<file path="src/rtl/rv_pkg.sv">
// Shared core definitions: fetch FSM states, reset vector, alignment helper,
// and the opcode/immediate enums used by the controller.
package rv_pkg;

    localparam int          XLEN_DEF      = 32;
    localparam logic [31:0] RESET_VEC_DEF = 32'h0000_0000;
    localparam logic [31:0] IALIGN_MASK   = 32'hFFFF_FFFC;

    typedef enum logic [1:0] {
        FETCH,
        WAIT,
        HOLD
    } fetch_state_e;

    typedef enum logic [6:0] {
        OP_LUI    = 7'b0110111,
        OP_AUIPC  = 7'b0010111,
        OP_JAL    = 7'b1101111,
        OP_JALR   = 7'b1100111,
        OP_BRANCH = 7'b1100011,
        OP_LOAD   = 7'b0000011,
        OP_STORE  = 7'b0100011,
        OP_IMM    = 7'b0010011,
        OP_REG    = 7'b0110011
    } opcode_e;

    typedef enum logic [2:0] {
        IMM_I,
        IMM_S,
        IMM_B,
        IMM_U,
        IMM_J
    } imm_sel_e;

    typedef struct packed {
        logic [31:0] pc;
        logic [31:0] inst;
    } if_id_t;

    // No C extension, so every fetch target is a 32-bit word boundary.
    function automatic logic [31:0] ialign(input logic [31:0] addr);
        return addr & IALIGN_MASK;
    endfunction

endpackage

</file>
<file path="src/rtl/inst_fetch_pc_next.sv">
// Next-PC selection: sequential pc+4 or the aligned ALU jump/branch target.
// Kept combinational so a pipelined fetch can reuse it unchanged.
module pc_next
    import rv_pkg::*;
(
    input  logic [31:0] pc,
    input  logic        pc_sel,
    input  logic [31:0] alu_data,
    output logic [31:0] pc_four,
    output logic [31:0] next_pc
);

    assign pc_four = pc + 32'd4;
    assign next_pc = pc_sel ? ialign(alu_data) : pc_four;

endmodule

</file>
<file path="src/rtl/inst_fetch.sv">
// Single-outstanding instruction fetch: owns the PC, talks req/ack/rvalid
// to imem and holds the fetched word for the decoder until retired.
module inst_fetch
    import rv_pkg::*;
#(
    parameter logic [31:0] RESET_VEC = RESET_VEC_DEF,
    parameter int          XLEN      = XLEN_DEF
) (
    input  logic            i_clk,
    input  logic            i_reset,
    output logic            o_imem_req,
    output logic [XLEN-1:0] o_imem_addr,
    input  logic            i_imem_ack,
    input  logic            i_imem_rvalid,
    input  logic [XLEN-1:0] i_imem_rdata,
    output logic [XLEN-1:0] o_inst,
    output logic            o_inst_vld,
    output logic [XLEN-1:0] o_pc,
    output logic [XLEN-1:0] o_pc_four,
    input  logic            i_inst_rdy,
    input  logic            i_pc_sel,
    input  logic [XLEN-1:0] i_alu_data,
    input  logic            i_flush,
    input  logic [XLEN-1:0] i_flush_pc,
    output logic [XLEN-1:0] o_retire_cnt
);

    fetch_state_e    state;
    fetch_state_e    state_nxt;
    logic [XLEN-1:0] pc;
    logic [XLEN-1:0] pc_nxt;
    logic [XLEN-1:0] pc_four;
    logic [XLEN-1:0] target;
    logic [XLEN-1:0] inst;
    logic [XLEN-1:0] retire_cnt;
    logic            kill;
    logic            kill_nxt;
    logic            load_inst;
    logic            retire;

    pc_next u_pc_next (
        .pc       (pc),
        .pc_sel   (i_pc_sel),
        .alu_data (i_alu_data),
        .pc_four  (pc_four),
        .next_pc  (target)
    );

    always_comb begin
        state_nxt = state;
        pc_nxt    = pc;
        kill_nxt  = kill;
        load_inst = 1'b0;
        retire    = 1'b0;
        unique case (state)
            FETCH: begin
                if (i_imem_ack) begin
                    state_nxt = WAIT;
                    kill_nxt  = i_flush;
                end
            end
            WAIT: begin
                if (i_imem_rvalid) begin
                    kill_nxt  = 1'b0;
                    load_inst = !kill && !i_flush;
                    state_nxt = load_inst ? HOLD : FETCH;
                end else if (i_flush) begin
                    // The in-flight word still has to drain; mark it stale.
                    kill_nxt = 1'b1;
                end
            end
            HOLD: begin
                if (i_flush) begin
                    state_nxt = FETCH;
                end else if (i_inst_rdy) begin
                    state_nxt = FETCH;
                    pc_nxt    = target;
                    retire    = 1'b1;
                end
            end
            default: begin
                state_nxt = FETCH;
            end
        endcase
        if (i_flush) begin
            pc_nxt = ialign(i_flush_pc);
        end
    end

    always_ff @(posedge i_clk or negedge i_reset) begin
        if (!i_reset) begin
            state      <= FETCH;
            pc         <= RESET_VEC;
            kill       <= 1'b0;
            inst       <= '0;
            retire_cnt <= '0;
        end else begin
            state <= state_nxt;
            pc    <= pc_nxt;
            kill  <= kill_nxt;
            if (load_inst) begin
                inst <= i_imem_rdata;
            end
            if (retire) begin
                retire_cnt <= retire_cnt + 1'b1;
            end
        end
    end

    // Gated by reset so the request drops the instant reset asserts.
    assign o_imem_req   = i_reset && (state == FETCH);
    assign o_imem_addr  = pc;
    assign o_inst       = inst;
    assign o_inst_vld   = (state == HOLD);
    assign o_pc         = pc;
    assign o_pc_four    = pc_four;
    assign o_retire_cnt = retire_cnt;

    rvalid_only_in_wait: assert property (
        @(posedge i_clk) disable iff (!i_reset)
        i_imem_rvalid |-> (state == WAIT)
    );

endmodule

</file>
<file path="config.mk">
export PLATFORM = asap7
export DESIGN_NAME = inst_fetch
export DESIGN_NICKNAME = d
export VERILOG_FILES = /design/src/rtl/rv_pkg.sv /design/src/rtl/inst_fetch_pc_next.sv /design/src/rtl/inst_fetch.sv
export SDC_FILE = /design/constraint.sdc
export NUM_CORES = 1
export LEC_CHECK = 0
export ABC_AREA = 0
export BUFFER_PORTS_ARGS = -buffer_cell BUFx3_ASAP7_75t_R
export CAP_MARGIN = 20
export CORE_MARGIN = 0.5
export CORE_UTILIZATION = 52
export CORNER = TC
export DETAILED_ROUTE_END_ITERATION = 8
export PLACE_DENSITY = 0.83
export SLEW_MARGIN = 20
export SYNTH_ARGS = -nofsm -noshare
export SYNTH_HDL_FRONTEND = slang
export SYNTH_HIERARCHICAL = 1
export SYNTH_MINIMUM_KEEP_SIZE = 0
export SYNTH_SLANG_ARGS = --single-unit
</file>
<file path="constraint.sdc">
# times in ps, capacitances in fF
create_clock -name i_clk -period 360 [get_ports i_clk]
set_clock_uncertainty 5 [all_clocks]
set_input_delay 18 -clock i_clk [delete_from_list [all_inputs] [get_ports i_clk]]
set_output_delay 18 -clock i_clk [all_outputs]
set_load 1 [all_outputs]
</file>
==> Word-level counts from Yosys, hierarchy flattened <==
Index checks and enable logic that the tools add are counted.
{ "word_totals": {"elab_cells": 43, "register_bits": 99} }
{ "classes": {"mux": 19, "eq_ne": 6, "n_reduce_logical": 11, "add_sub_neg": 2} }
{ "op_table": {"columns": ["operator", "n"], "rows": [
  ["32-bit 2-to-1 mux", 4],
  ["32-bit by 1-bit adder with 32-bit output (second input constant)", 1],
  ["32-bit by 3-bit adder with 32-bit output (second input constant)", 1],
  ["2-bit 2-to-1 mux", 5],
  ["1-bit 2-to-1 mux", 8],
  ["2-bit case mux with 3 select lines", 1],
  ["3-bit AND reduction", 2],
  ["2-bit nonzero test", 3],
  ["2-bit != test (second input constant)", 2],
  ["3-bit by 1-bit != test with 1-bit output (second input constant)", 1],
  ["3-bit != test (second input constant)", 1],
  ["2-bit by 1-bit == test with 1-bit output (second input constant)", 1],
  ["2-bit == test (second input constant)", 1],
  ["1-bit logical AND", 2],
  ["1-bit zero test", 2],
  ["2-bit zero test", 1],
  ["1-bit case mux with 2 select lines", 1],
  ["2-bit AND reduction", 1]
]} }

==> Longest topological paths before layout <==
Gate-level depths: netlist of run 1.
{ "depth": {"ltp_word": 5, "depth_mapped": 8} }

==> By module <==
Netlist of run 1, hierarchy kept.
{ "by_module_without_submodules": {"columns": ["mod", "n_inst", "cells_each", "area_per_inst_um2"], "rows": [
  ["inst_fetch", 1, 549, 76.312],
  ["pc_next", 1, 186, 19.814]
]} }

==> Worst setup path after synthesis of run 1 <==
OpenSTA, ideal clock, no wires.
{ "synth_timing": {"path_type": "reg2reg", "start": "register pc[2] (netlist: o_imem_addr[2])", "end": "register pc[29] (netlist: o_imem_addr[29])", "slack_ps": 44.5, "arrival_ps": 291.7, "period_less_slack_ps": 315.5, "path_stages_with_launch": 9, "required_time_ps": 336.2, "setup_ps": 18.8, "path_cell_list": "DFFASRHQNx1 > INVx1 > AND4x2 > BUFx6f > AND4x2 > AND4x1 > AO221x1 > AO21x1 > OA21x2"} }
{ "synth_via": {"elab_chain_cells": 5} }
{ "synth_lines": {"columns": ["item", "line", "source"], "rows": [
  ["start, declared", "inst_fetch.sv:30", "logic [XLEN-1:0] pc;"],
  ["start signal, assigned", "inst_fetch.sv:99", "pc <= pc_nxt;"],
  ["32-bit by 3-bit adder with 32-bit output", "inst_fetch_pc_next.sv:13", "assign pc_four = pc + 32'd4;"],
  ["32-bit 2-to-1 mux", "inst_fetch_pc_next.sv:14", "assign next_pc = pc_sel ? ialign(alu_data) : pc_four;"],
  ["named net target[29]", "inst_fetch.sv:33", "logic [XLEN-1:0] target;"],
  ["32-bit 2-to-1 mux", "inst_fetch.sv:75", "end else if (i_inst_rdy) begin"],
  ["32-bit 2-to-1 mux", "inst_fetch.sv:55", "unique case (state)"],
  ["32-bit 2-to-1 mux", "inst_fetch.sv:85", "if (i_flush) begin"]
]} }
The timed path passes the listed nets, and every way through them passes these cells. The select of a mux whose other input is x is not followed.
A chain may end at the register's enable or synchronous reset.

==> Worst setup path after layout of run 1 <==
{ "layout_timing": {"start": "register pc[4] (netlist: o_imem_addr[4])", "end": "output port o_pc_four[18]"} }
{ "layout_via": {"elab_chain_cells": 1} }
{ "layout_lines": {"columns": ["item", "line", "source"], "rows": [
  ["32-bit by 3-bit adder with 32-bit output", "inst_fetch_pc_next.sv:13", null],
  ["end, declared", "inst_fetch.sv:19", "output logic [XLEN-1:0] o_pc_four,"]
]} }
Every way passes these cells.

==> flow_summary.json, run 1 <==
{
  "path_cells": "INVx2 > AND4x2 > AND4x2 > BUFx3 > XOR2x2 > BUFx3",
  "async_reset_ff_share_pct": 100.0,
  "cp.arrival_ps": 337,
  "worst_slack_ps": -0.2697,
  "coreArea_um2": 183.0,
  "drtAntennaViolNets": 0,
  "synthCells": 735,
  "slew_headroom_pct": 41.34,
  "synth_cell_types": 32,
  "port_buffers": 260,
  "worstSetupPathType": "flip-flop to output port",
  "htreeDepth": 3,
  "period_share_pct": 100.1,
  "worst_setup_path_start_kind": "flip-flop",
  "tightest_slew_ps": 187.7,
  "p_leak_nw": 110.8,
  "track_usage_pct": 14.45,
  "first_pass_iters": 4,
  "area_growth_pct": 45.11,
  "die_area_um2": 213.0,
  "clock_latency_ps": 68,
  "root_buffer": "BUFx4",
  "power_switching_uw": 448.2,
  "crit_fanout": 8,
  "vias_per_cell": 6.506,
  "first_global_vias": 8189,
  "drive_gt1_share_pct": 57.55,
  "finalHoldViolations": 0,
  "rsz0062_at_grt": "true",
  "crit_path_start": "o_imem_addr[4]$_DFFE_PN0P_",
  "gp_congestion": 0.5749,
  "cts_tree": "built",
  "clkPwrFrac_pct": 14.8,
  "violations": "setup timing",
  "num_rows": 50,
  "nNetsFinal": 1337,
  "seqPwrFrac_pct": 34.7,
  "ys_seq_area_share_pct": 39.04,
  "synth-main-ff-cell": "DFFASRHQNx1",
  "drcViolationCount": 0,
  "cts_buffers": 9,
  "grt_max_degree": 65,
  "power.internal_uw": 862.2,
  "drv_cap": 0,
  "place_inst": 1146,
  "die_w_um": 14.60,
  "final_area_um2": 139.5,
  "cp_top_family": "simple AND/OR/NAND/NOR gates",
  "dr_wl_m4_um": 347,
  "ios": 265,
  "slowest_delay_ps": 69,
  "grt.overflow.total": 0,
  "fmax_mhz": 2776,
  "place_area_um2": 122.7,
  "drt-m2-wl_um": 839,
  "synth-seq-cells": 99,
  "setup_tns_ps": -0.2697,
  "m3_length_mm": 1.269,
  "cp_num_buf_inv": 3,
  "die_y_um": 14.60,
  "crit_slowest_cell": "DFFASRHQNx1",
  "period_minus_slack_ps": 360.3,
  "wirelength_mm": 2.542,
  "path_clk_slew_ps": 33,
  "setup_viol": 1,
  "synth_area_per_cell_um2": 0.1308,
  "netlist_area_um2": 96.13,
  "cp_data_required_time_ps": 337,
  "grt_pass1_wl_mm": 3.943,
  "clockBufferDepth": 2,
  "clock_sinks": 99,
  "maxUsedRoutingLayer": "M5",
  "antenna_cells": 0,
  "drt-wirelength-per-cell_um": 1.898,
  "vdd_ir_drop_max_v": 0.003303,
  "outcome": "complete, but fails checks",
  "initial_utilization_pct": 52.53,
  "final_common_cell": "BUFx3",
  "stdcell_count": 1339,
  "dp_hpwl_mm": 1.661,
  "slew_viol_final": 0,
  "worstSetupEndpointType": "output port",
  "yosysWarnings": 33,
  "combinationalPowerShare_pct": 50.4,
  "sw_frac_of_total_pct": 34.20,
  "power_density_mw_per_mm2": 9395,
  "dp_slack_ps": 28.38,
  "vias": 8712,
  "worstHoldPathType": "primary input to asynchronous set/reset pin",
  "first_iter_violations": 190,
  "layout_common_cells": "BUFx3 (315), BUFx2 (140), DFFASRHQNx1 (99), TIEHIx1 (99), INVx1 (92)",
  "r2r_start": "o_imem_addr[4]$_DFFE_PN0P_"
}
[kinds of logic after synthesis]
group           count (synthesis)  share of synthesized area [%]
buf+inv                       181                          10.83
other cells                     1                        0.04550
flops                          99                          39.04
compound gates                138                          15.08
simple gates                  258                          25.07
xor+xnor                       58                          9.935
[worst register-to-register path, stage by stage (launching register included)]
cell and delay [ps]:
DFFASRHQNx1 69, INVx2 19, AND4x2 52, AND4x2 57
BUFx3 26, XOR2x2 23, OA21x2 21, AO21x1 18
OA21x2 21
[per-stage QoR]
stage / total power, mW / hold WS [ps] / utilization [%]
after floorplan: 0.7931 / -8.163 / -
after global placement: 1.002 / 33.52 / 67.07
after detailed placement: 1.008 / 33.34 / 67.07
after CTS: 1.287 / 0.5688 / 74.78
after global routing: 1.352 / 0.1106 / 76.23
final: 1.310 / 3.287 / 76.23
[worst paths after layout]
| path | slack, ps | endpoint | cells past startpoint |
|---|---|---|---|
| min | 3 | o_retire_cnt[1]$_DFFE_PN0P_ | 5 |
| min in group i_clk | 4 | o_imem_addr[5]$_DFFE_PN0P_ | 4 |
| max reg2reg | 31 | o_imem_addr[18]$_DFFE_PN0P_ | 8 |
| max in group asynchronous | 265 | o_imem_addr[20]$_DFFE_PN0P_ | 5 |
| max | -0.3 | o_pc_four[18] | 6 |
| min reg2reg | 58 | kill$_DFFE_PN0P_ | 1 |
[cell usage after synthesis (7+ instances only)]
cell	n	share of area (%)
AND4x2	7	0.85
AND2x2	53	4.8
NOR2x1	7	0.64
BUFx2	60	4.6
NAND2x1	76	6.9
AND5x1	8	0.97
INVx1	112	5.1
AND4x1	21	2.2
OR3x1	12	1.1
XOR2x2	18	3.0
OR2x2	25	2.3
XNOR2x1	17	3.1
OR5x1	14	1.7
AO221x1	10	1.5
AND3x1	13	1.2
DFFASRHQNx1	99	39
XNOR2x2	23	3.8
AO21x1	33	3.0
OA21x2	82	8.7
OR4x1	20	2.1
[per-layer routing]
layer / up-vias / GRT usage [%]
M4: 118 / 4.831
M3: 734 / 29.51
M6: 0 / 0
M1: 3254 / -
M7: - / 0
M2: 4606 / 32.59
M5: 0 / 3.852
[area by class of cell]
class | count | area (um2)
clock buffers | 11 | 1.268
clock inverters | 5 | 0.7582
fillers | 821 | 43.49
inverters | 112 | 5.190
multi-input cells | 454 | 49.09
flip-flops and latches | 99 | 37.53
well taps | 100 | 2.916
tie cells | 99 | 4.330
repair buffers | 459 | 38.40
[repair_timing]
item                                    in CTS  in global routing
setup buffers                               20                 17
pin swaps                                    3                  8
hold buffers                               136                  4
endpoints found under the setup margin      14                 12
gates resized for setup                     19                 13
hold endpoints to repair                   107                  4
[sequential cells by signal (all words and copies together) (netlist names)]
| signal | flops |
|---|---|
| state | 2 |
| o_retire_cnt | 32 |
| o_inst | 32 |
| o_imem_addr | 32 |
| kill | 1 |
[power groups by stage]
stage,Combinational (mW),Sequential [mW],Clock [mW]
floorplan,0.341,0.452,0
global placement,0.544,0.458,0
detailed placement,0.548,0.460,0
CTS,0.640,0.452,0.195
global route,0.688,0.459,0.205
finish,0.661,0.455,0.194
Power figures use the tool's default switching activity.
==> run 2, diff against run 1 <==
--- a/config.mk
+++ b/config.mk
@@ -13,6 +13,7 @@
 export CORNER = TC
 export DETAILED_ROUTE_END_ITERATION = 8
 export PLACE_DENSITY = 0.83
+export REMOVE_ABC_BUFFERS = 1
 export SLEW_MARGIN = 20
 export SYNTH_ARGS = -nofsm -noshare
 export SYNTH_HDL_FRONTEND = slang
==> flow_summary.json, run 2 (synthesized netlist as in run 1, its figures left out) <==
{
  "p_leak_nw": 110.9,
  "period_minus_slack_ps": 359.9,
  "setup_viol": 0,
  "final_area_um2": 139.7,
  "drcViolationCount": 0,
  "rsz0062_at_grt": "true",
  "first_pass_iters": 4,
  "place_inst": 1145,
  "cp_top_family": "simple AND/OR/NAND/NOR gates",
  "path_clk_slew_ps": 32,
  "die_area_um2": 213.0,
  "coreArea_um2": 183.0,
  "drt-m2-wl_um": 863,
  "worst_setup_path_start_kind": "flip-flop",
  "slew_headroom_pct": 19.73,
  "maxUsedRoutingLayer": "M5",
  "die_y_um": 14.60,
  "track_usage_pct": 14.01,
  "cp_data_required_time_ps": 337,
  "wirelength_mm": 2.484,
  "first_iter_violations": 186,
  "drv_cap": 0,
  "nNetsFinal": 1345,
  "port_buffers": 260,
  "grt_max_degree": 100,
  "setup_tns_ps": 0,
  "crit_path_frequent_cell": "AND4x2",
  "stdcell_count": 1346,
  "post-route-util_pct": 76.35,
  "m3_length_mm": 1.218,
  "tightest_slew_ps": 256.9,
  "drt-wirelength-per-cell_um": 1.845,
  "outcome": "completed",
  "vias_per_cell": 6.443,
  "cp.arrival_ps": 337,
  "grt_pass1_wl_mm": 3.854,
  "dp_hpwl_mm": 1.596,
  "clock_latency_ps": 68,
  "area_growth_pct": 45.34,
  "place_area_um2": 122.6,
  "first_global_vias": 8085,
  "grt.overflow.total": 0,
  "fmax_mhz": 2779,
  "dr_wl_m4_um": 311,
  "root_buffer": "BUFx4",
  "cts_buffers": 9,
  "power_density_mw_per_mm2": 9400,
  "path_cells": "INVx2 > AND4x2 > AND4x2 > AND2x2 > XOR2x2 > BUFx3",
  "initial_utilization_pct": 52.53,
  "worstSetupEndpointType": "output port",
  "worstHoldPathType": "primary input to asynchronous set/reset pin",
  "period_share_pct": 99.97,
  "drtAntennaViolNets": 0,
  "cp_num_buf_inv": 2,
  "die_w_um": 14.60,
  "htreeDepth": 3,
  "finalHoldViolations": 0,
  "crit_fanout": 6,
  "clockBufferDepth": 2,
  "layout_common_cells": "BUFx3 (321), BUFx2 (138), DFFASRHQNx1 (99), TIEHIx1 (99), INVx1 (92)",
  "vias": 8672,
  "n_fill_cell": 903,
  "slew_viol_final": 0,
  "slowest_delay_ps": 70,
  "drive_gt1_share_pct": 57.62,
  "antenna_cells": 0,
  "num_rows": 50,
  "gp_congestion": 0.5759,
  "worstSetupPathType": "flip-flop to output port",
  "cp.depth": 6,
  "crit_slowest_cell": "DFFASRHQNx1",
  "vdd_ir_drop_max_v": 0.003653,
  "final_common_cell": "BUFx3",
  "cts_tree": "built",
  "ios": 265,
  "rr_worst_depth": 6,
  "clock_sinks": 99
}
==> run 2: cell types whose count changed in the layout (fill, tap and decap cells not counted), moves of 2 or more <==
cell and delta:
BUFx3 +6, AND2x2 +4, AND2x4 -4, BUFx6f +4, BUFx2 -2, BUFx8 -2
==> run 2: where the power goes <==
part | internal, mW | leakage [nW] | switching [mW]
Sequential | 0.389 | 17.8 | 0.0626
Clock | 0.0669 | 2.09 | 0.123
Combinational | 0.407 | 91.0 | 0.264
Total | 0.863 | 111 | 0.450
==> run 2: area by class of cell <==
| cell class | count | area (um2) | share of cell area [%] |
|---|---|---|---|
| multi-input cells | 455 | 48.68 | 34.85 |
| repair buffers | 466 | 39.16 | 28.03 |
| clock buffers | 10 | 1.123 | 0.8036 |
| clock inverters | 5 | 0.7727 | 0.5531 |
| flip-flops and latches | 99 | 37.53 | 26.86 |
| well taps | 100 | 2.916 | 2.087 |
| inverters | 112 | 5.190 | 3.715 |
| tie cells | 99 | 4.330 | 3.100 |
==> run 2: worst register-to-register path: stages, from the launching register on <==
cell         delay, ps
DFFASRHQNx1         94
INVx1               33
OR5x1               49
BUFx6f              36
NAND2x1             65
OA21x2              27
BUFx2               19
==> run 2: stage by stage <==
stage	hold slack [ps]	power, mW	setup slack (ps)
floorplan	-8.163	0.7712	-67.32
detailed placement	38.91	1.006	33.83
global route	0.5817	1.353	-11.26
finish	1.770	1.313	0.1106
CTS	0.1357	1.285	0.6752
global placement	38.89	1.001	35.79
==> run 2: final timing paths <==
| check | start | to | slack [ps] |
|---|---|---|---|
| hold reg to reg | kill$_DFFE_PN0P_ | kill$_DFFE_PN0P_ | 58 |
| min in group i_clk | i_imem_rvalid | kill$_DFFE_PN0P_ | 3 |
| max in group asynchronous | i_reset | o_inst[29]$_DFFE_PN0P_ | 256 |
| setup reg to reg | state[1]$_DFFE_PN0P_ | o_inst[2]$_DFFE_PN0P_ | 17 |
| setup / recovery | o_imem_addr[8]$_DFFE_PN0P_ | o_pc_four[26] | 0.1 |
| hold / removal | i_reset | o_retire_cnt[19]$_DFFE_PN0P_ | 2 |
==> run 2: what timing repair did <==
item | in CTS | in global routing
setup buffers | 26 | 21
endpoints found under the hold margin | 167 | 5
gates resized for setup | 21 | 8
hold buffers | 137 | 1
cloned | 1 | 0
endpoints found under the setup margin | 11 | 13
pin swaps | 4 | 5
==> run 2: per-layer routing <==
layer	up-vias	track usage, %
M4	126	3.969
M6	0	0
M5	0	3.872
M1	3270	-
M2	4565	31.89
M3	711	28.82
M7	-	0
==> run 3, diff against run 2 <==
--- a/config.mk
+++ b/config.mk
@@ -8,6 +8,7 @@
 export ABC_AREA = 0
 export BUFFER_PORTS_ARGS = -buffer_cell BUFx3_ASAP7_75t_R
 export CAP_MARGIN = 20
+export CORE_ASPECT_RATIO = 0.8
 export CORE_MARGIN = 0.5
 export CORE_UTILIZATION = 52
 export CORNER = TC
==> flow_summary.json, run 3 (synthesized netlist as in run 1, its figures left out) <==
{
  "finalHoldViolations": 0,
  "antenna_cells": 0,
  "regArea_um2": 37.53,
  "coreArea_um2": 179.6,
  "crit_fanout": 7,
  "drt-wirelength-per-cell_um": 1.879,
  "gp_congestion": 0.5895,
  "holdPathStages": 5,
  "path_clk_slew_ps": 32,
  "slew_viol_final": 0,
  "tightest_slew_ps": 186.9,
  "slew_headroom_pct": 41.60,
  "num_rows": 44,
  "fmax_mhz": 2771,
  "first_global_vias": 8093,
  "worstSetupEndpointType": "output port",
  "n_fill_cell": 895,
  "clockBufferDepth": 2,
  "r2r_setup_slack_ps": 30,
  "worst_setup_path_start_kind": "flip-flop",
  "wirelength_mm": 2.501,
  "layout_common_cells": "BUFx3 (316), BUFx2 (143), DFFASRHQNx1 (99), TIEHIx1 (99), INVx1 (98)",
  "cp_data_required_time_ps": 337,
  "period_share_pct": 100.2,
  "p_total_mw": 1.307,
  "worstHoldPathType": "primary input to flip-flop",
  "cts_tree": "built",
  "worst_slack_ps": -0.8332,
  "die_w_um": 16.20,
  "root_buffer": "BUFx4",
  "violations": "setup timing",
  "nNetsFinal": 1341,
  "setup_viol": 1,
  "rr_worst_depth": 6,
  "first_pass_iters": 4,
  "drcViolationCount": 0,
  "power_density_mw_per_mm2": 9432,
  "cts_buffers": 9,
  "setup_tns_ps": -0.8332,
  "drv_cap": 0,
  "track_usage_pct": 13.83,
  "die_area_um2": 213.2,
  "clock_sinks": 99,
  "first_iter_violations": 141,
  "dp_slack_ps": 31.35,
  "port_buffers": 260,
  "grt_pass1_wl_mm": 3.854,
  "rsz0062_at_grt": "true",
  "worstSetupPathType": "flip-flop to output port",
  "htreeDepth": 3,
  "place_area_um2": 122.5,
  "outcome": "complete, but fails checks",
  "drive_gt1_share_pct": 57.04,
  "multi_input_area_um2": 48.36,
  "post-route-util_pct": 77.14,
  "period_minus_slack_ps": 360.8,
  "vias_per_cell": 6.570,
  "cp.arrival_ps": 338,
  "grt_max_degree": 100,
  "r2r-end": "o_inst[6]$_DFFE_PN0P_",
  "area_growth_pct": 44.15,
  "drtAntennaViolNets": 0,
  "ios": 265,
  "vias": 8745,
  "stdcell_count": 1331,
  "place_inst": 1135,
  "final_area_um2": 138.6,
  "p_leak_nw": 109.9,
  "r2r_start": "state[1]$_DFFE_PN0P_",
  "grt.overflow.total": 0,
  "final_common_cell": "BUFx3",
  "clock_latency_ps": 68,
  "initial_utilization_pct": 53.51,
  "hold_end": "kill$_DFFE_PN0P_",
  "worst_hold_slack_ps": 3.645,
  "dp_hpwl_mm": 1.650,
  "vdd_ir_drop_max_v": 0.005019,
  "min_from": "i_imem_rvalid",
  "die_y_um": 13.16
}
run 3: cell count changes in the layout (fill, tap and decap cells not counted), moves of 2 or more:
cell,delta
BUFx6f,-2
INVx2,-6
INVx1,+6
INVx5,+2
BUFx3,-5
INVx6,-2
BUFx2,+5
run 3: timing repair:
| item | CTS | global route |
|---|---|---|
| setup buffers | 17 | 21 |
| pin swaps | 4 | 4 |
| hold buffers | 139 | 3 |
| setup endpoints to repair | 10 | 14 |
| resized for setup | 14 | 8 |
| gates cloned | 0 | 0 |
| hold endpoints to repair | 167 | 8 |
run 3: worst max path at each step:
stage / from / to / slack [ps] / cells past startpoint
5_1_grt: o_imem_addr[4]$_DFFE_PN0P_ / o_pc_four[22] / -9 / 6
6_report: o_imem_addr[4]$_DFFE_PN0P_ / o_pc_four[22] / -0.8 / 6
4_1_cts: o_imem_addr[6]$_DFFE_PN0P_ / o_pc_four[22] / -0.08 / 6
2_1_floorplan: state[1]$_DFFE_PN0P_ / o_inst[0]$_DFFE_PN0P_ / -67 / 3
3_3_place_gp: o_imem_addr[14]$_DFFE_PN0P_ / o_imem_addr[25]$_DFFE_PN0P_ / 32 / 7
3_5_place_dp: o_imem_addr[14]$_DFFE_PN0P_ / o_imem_addr[25]$_DFFE_PN0P_ / 31 / 7
run 3: worst max-delay path, stage by stage, from the launching register on:
cell	delay (ps)
DFFASRHQNx1	70
INVx1	19
AND4x2	49
AND4x2	54
AND2x2	28
XOR2x2	28
BUFx3	18
run 3: report_power, final:
| group | switching, mW | internal [mW] |
|---|---|---|
| sequential | 0.0642 | 0.389 |
| combinational | 0.261 | 0.402 |
| clock | 0.122 | 0.0693 |
| total | 0.447 | 0.860 |
run 3: area by class of cell:
class / instances / share of cell area [%]
clock buffer: 11 / 0.8628
clock inverter: 5 / 0.5471
multi-input combinational: 454 / 34.90
inverter: 112 / 3.683
sequential: 99 / 27.08
tie: 99 / 3.125
tap: 88 / 1.852
timing repair buffer: 463 / 27.95
run 3: layer usage:
metal	share of wire, %	vias up	global-route usage, %	routed length [um]
M7	0	-	0	0
M6	0	0	0	0
M5	4.9	0	4.808	123
M4	13	174	3.824	320
M3	47	726	26.32	1183
M2	35	4582	33.06	874
M1	-	3263	-	-
